**src/rtl/tetris_besleyici.sv**
```systemverilog
// Seeded LFSR piece source for the tetris height accumulator.
// Streams ADET 3-bit pieces under valid/ready and reports the expected final stack height.
module tetris_besleyici #(
  parameter int          ADET             = 16,
  parameter logic [15:0] VARSAYILAN_TOHUM = 16'hACE1
) (
  input  logic        clk,
  input  logic        rst_n,
  input  logic        baslat,
  input  logic [15:0] tohum,
  input  logic        hazir,
  output logic [2:0]  parca,
  output logic        gecerli,
  output logic [4:0]  cevrim,
  output logic        bitti,
  output logic [4:0]  beklenen
);

  typedef enum logic [1:0] {BOS, GONDER, MAKS, BITTI} durum_t;

  localparam logic [4:0] SON = 5'(ADET);

  durum_t      durum, durum_sonraki;
  logic [15:0] lfsr;
  logic [15:0] lfsr_ileri;
  logic        geri_besleme;
  logic [4:0]  y0, y1, y2;
  logic [4:0]  cevrim_r, beklenen_r;
  logic [4:0]  maks01, maks_hepsi;
  logic        aktarim;
  logic        baslat_kabul;
  logic        son_aktarim;

  assign aktarim      = (durum == GONDER) && hazir;
  assign baslat_kabul = baslat && ((durum == BOS) || (durum == BITTI));
  assign son_aktarim  = aktarim && (cevrim_r == (SON - 5'd1));

  assign geri_besleme = lfsr[15] ^ lfsr[13] ^ lfsr[12] ^ lfsr[10];
  assign lfsr_ileri   = {lfsr[14:0], geri_besleme};

  // Tie-breaking does not matter; only the tallest column is reported.
  assign maks01     = (y0 > y1) ? y0 : y1;
  assign maks_hepsi = (maks01 > y2) ? maks01 : y2;

  always_comb begin
    durum_sonraki = durum;
    case (durum)
      BOS:     if (baslat) durum_sonraki = GONDER;
      GONDER:  if (son_aktarim) durum_sonraki = MAKS;
      MAKS:    durum_sonraki = BITTI;
      BITTI:   if (baslat) durum_sonraki = GONDER;
      default: durum_sonraki = BOS;
    endcase
  end

  always_ff @(posedge clk) begin
    if (!rst_n) begin
      durum      <= BOS;
      lfsr       <= 16'h0000;
      y0         <= 5'd0;
      y1         <= 5'd0;
      y2         <= 5'd0;
      cevrim_r   <= 5'd0;
      beklenen_r <= 5'd0;
    end else begin
      durum <= durum_sonraki;
      if (baslat_kabul) begin
        lfsr       <= (tohum == 16'h0000) ? VARSAYILAN_TOHUM : tohum;
        y0         <= 5'd0;
        y1         <= 5'd0;
        y2         <= 5'd0;
        cevrim_r   <= 5'd0;
        beklenen_r <= 5'd0;
      end else if (aktarim) begin
        lfsr     <= lfsr_ileri;
        y0       <= y0 + {4'd0, lfsr[0]};
        y1       <= y1 + {4'd0, lfsr[1]};
        y2       <= y2 + {4'd0, lfsr[2]};
        cevrim_r <= cevrim_r + 5'd1;
      end else if (durum == MAKS) begin
        beklenen_r <= maks_hepsi;
      end
    end
  end

  assign gecerli  = (durum == GONDER);
  assign parca    = gecerli ? lfsr[2:0] : 3'b000;
  assign bitti    = (durum == BITTI);
  assign cevrim   = cevrim_r;
  assign beklenen = beklenen_r;

endmodule

```
**config.mk**
```make
export PLATFORM = asap7
export DESIGN_NAME = tetris_besleyici
export DESIGN_NICKNAME = d
export VERILOG_FILES = /design/src/rtl/tetris_besleyici.sv
export SDC_FILE = /design/constraint.sdc
export NUM_CORES = 1
export LEC_CHECK = 0
export ABC_AREA = 1
export ABC_CLOCK_PERIOD_IN_PS = 330
export BUFFER_PORTS_ARGS = -buffer_cell BUFx4_ASAP7_75t_R
export CORE_ASPECT_RATIO = 0.75
export CORE_MARGIN = 1
export CORE_UTILIZATION = 53
export CORNER = TC
export DETAILED_ROUTE_END_ITERATION = 8
export PLACE_DENSITY = 0.75
export SLEW_MARGIN = 5
export SYNTH_ARGS = -nofsm -noshare
export SYNTH_HDL_FRONTEND = slang
export SYNTH_SLANG_ARGS = --single-unit
```
**constraint.sdc**
```tcl
# times in ps, capacitances in fF
create_clock -name clk -period 330 [get_ports clk]
set_clock_uncertainty 20 [all_clocks]
set_input_delay 49.5 -clock clk [delete_from_list [all_inputs] [get_ports clk]]
set_output_delay 49.5 -clock clk [all_outputs]
set_load 3 [all_outputs]
```
==> out/results.ini <==
[clock_tree]
clk_pin_slew_ps=45
clock-root-buffer=BUFx2
cts_max_level=2
insertion_delay_ps=58
cts_buffers=5
cts_buffer_depth=2
cts.sinks=43
cts_tree=built

[worst_setup_path]
cp_num_buf_inv=2
max_stage_delay_ps=81
r2r_end=beklenen[0]
end_kind=flop
r2r_start=y0[3]
rrSetupSlack_ps=-12
crit_type=flop to flop
cp-start-kind=flop
required_ps=352
critPathTopFamily=compound AO/OA/AOI/OAI gates
arrival_ps=364
path_cells=NAND2x1 -> NAND2x1 -> OAI21x1 -> BUFx3 -> OAI21x1 -> AOI21x1 -> NOR2x1 -> INVx2 -> NAND2x2 -> AOI21x1 -> OAI21x1 -> AOI21x1
cp_slowest_cell=DFFHQNx2
worst-path-max-fanout=5
rr_worst_depth=12
path_depth=12

[detailed_routing]
drc=0
drt-initial-drc-count=54
top_layer=M5
routedWlPerCell_um=1.61
drtAntennaViolNets=0
drt-m2-wl_um=318
vias_per_cell=6.56
m3WireLength_um=328
wl_m4_um=89
drt_wl_total_um=761
drtPass1Iterations=4
num_vias=3105

[synth]
yosysMostFrequentCell=INVx1
netlist_instances=343
synth.top_cell.area_share_pct=31.7
synth_async_sr_flop_share_pct=0
ys_seq_elements=43
synth_largest_area_cell=DFFHQNx1
syn_area_um2=39.5
synthFlopType=DFFHQNx1
seq_area_frac_synth_pct=31.7
synth.area.top_cells=DFFHQNx1 (32%), NOR2x1 (7.1%), INVx1 (6.4%), NAND2x1 (6.0%), OA21x2 (5.9%)
ys_types=27
ys_warn_count=1
synth_commonest_cells=INVx1 (58), DFFHQNx1 (43), NOR2x1 (32)
syn_nets=363
synth.avg_cell_area_um2=0.115

[pwr]
peakVddDrop_v=0.00529
clock_power_share_pct=28.2
seqPwrFrac_pct=45.9
swShare_pct=29.5
p_sw_uw=111
p_int_uw=264
power_density_nw_per_um2=7590
static-leakage-power_nw=52.4
combinationalPowerShare_pct=25.9
total_power_uw=374

[run_status]
status=complete, but fails checks
violations=negative setup slack

[grt]
grt_pass1_wl_um=1280
grt_pass1_vias=2908
grt_overflow_total=0
grt_max_degree=18
track_usage_pct=8.75

[final_layout]
area_growth_pct=24.9
seq_area_um2=12.6
nets=438
diodes=0
final.fill_count=397
multi_input_area_um2=23.4
drive_above_1_share_pct=36.5

[timing]
setup_violations=4
layout_setup_ws_ps=-12.2
max_freq_ghz=2.92
fin_crit_ps=342
finalCritPeriodShare_pct=104
tightest_slew_ps=63.4
timing.hold.ws_ps=16.7
slew_headroom_pct=80.2
maxSlewViolCount=0
final.setup.tns_ps=-45.1
rsz0062_at_grt=true
hold_violations=0

[floorplan]
core-area_um2=72.4
dieArea_um2=113
die_x_um=12.0
rows=27
ios=35
start_util_pct=54.5
die_h_um=9.48

[job]
maxCapViolCount=0

[placement]
hpwl_um=616
gp_congestion=0.576
post-place-ws_ps=-8.17
io_buffers=34

[min_path]
hold_end=cevrim[0]
hold_class=input port to flop
hp-start=hazir
min_delay_path_depth=3

worst max-delay path by stage:
stage                     start           to
after floorplan           y1[3]  beklenen[0]
after CTS                 y1[1]  beklenen[1]
after global placement    y0[3]  beklenen[0]
after detailed placement  y1[2]  beklenen[3]
final                     y0[3]  beklenen[0]
after global routing      y1[1]  beklenen[0]
area by class of cell:
| cell class | instances | share of cell area, % |
|---|---|---|
| Multi-Input combinational cell | 222 | 47.4 |
| Timing Repair Buffer | 80 | 15.4 |
| Inverter | 66 | 6.17 |
| Sequential cell | 43 | 25.4 |
| Clock inverter | 2 | 0.798 |
| Tap cell | 54 | 3.19 |
| Clock buffer | 6 | 1.62 |
repair_timing:
action / CTS / global route
setup endpoints to repair: 4 / 4
setup buffers: 4 / 2
gates resized for setup: 7 / 2
pin swaps: 18 / 4
hold endpoints to repair: 0 / 3
hold buffers: 0 / 1
logic make-up (layout without fill, tap and decap cells):
group	after synthesis	in the layout	share of synthesized area, %
AOI/OAI and AO/OA	93	93	25.4
xor gates and xnor gates	3	3	1.22
buffers and inverters	78	154	10.0
DFF	43	43	31.7
and+or+nand+nor	126	126	31.7
worst register-to-register path: stages, from the launching register on:
cell      delay [ps]
DFFHQNx2          81
NAND2x1           21
NAND2x1           17
OAI21x1           33
BUFx3             28
OAI21x1           12
AOI21x1           16
NOR2x1            24
INVx2             17
NAND2x2           16
AOI21x1           17
OAI21x1           12
AOI21x1           13
flip-flops by register name (all words and copies together) (netlist names):
signal	count
durum	2
beklenen	5
y2	5
lfsr	16
y1	5
y0	5
cevrim	5
routing by layer:
layer  vias to the layer above  track usage (%)
M1                        1276                -
M2                        1618             21.7
M3                         181             15.8
M4                          30             3.20
M5                           0             2.07
M6                           0                0
M7                           -                0
power by group through the flow:
stage               Sequential (mW)  Clock (mW)  Combinational [mW]
floorplan                     0.178           0              0.0729
global placement              0.179           0              0.0946
detailed placement            0.179           0              0.0953
CTS                           0.172       0.107              0.0961
global route                  0.172       0.111               0.101
finish                        0.172       0.106              0.0968
per-stage QoR:
stage          area, µm²  util (%)  std cells
6_report            49.4      68.1        473
5_1_grt             49.4      68.1        473
4_1_cts             49.0      67.7        470
3_5_place_dp        47.0      64.9        458
3_3_place_gp        47.0      64.9        458
2_1_floorplan       39.5         -        343
cell usage in the layout (no fill, tap or decap), drive strengths merged:
cell type / netlist / final
AND4: 1 / 1
AOI21: 16 / 16
AO21: 21 / 21
NAND2: 27 / 27
AOI22: 3 / 3
OAI21: 13 / 13
NAND3: 8 / 8
AO32: 5 / 5
OAI22: 1 / 1
OR3: 9 / 9
OR2: 1 / 1
OR4: 4 / 4
NOR2: 34 / 34
AND2: 9 / 9
AND3: 25 / 25
BUF: 12 / 86
OA21: 23 / 23
XOR2: 3 / 3
INV: 66 / 67
OA211: 11 / 11
CKINVDC: 0 / 1
DFFHQN: 43 / 43
NOR3: 8 / 8
(Power assumes the default switching activity.)
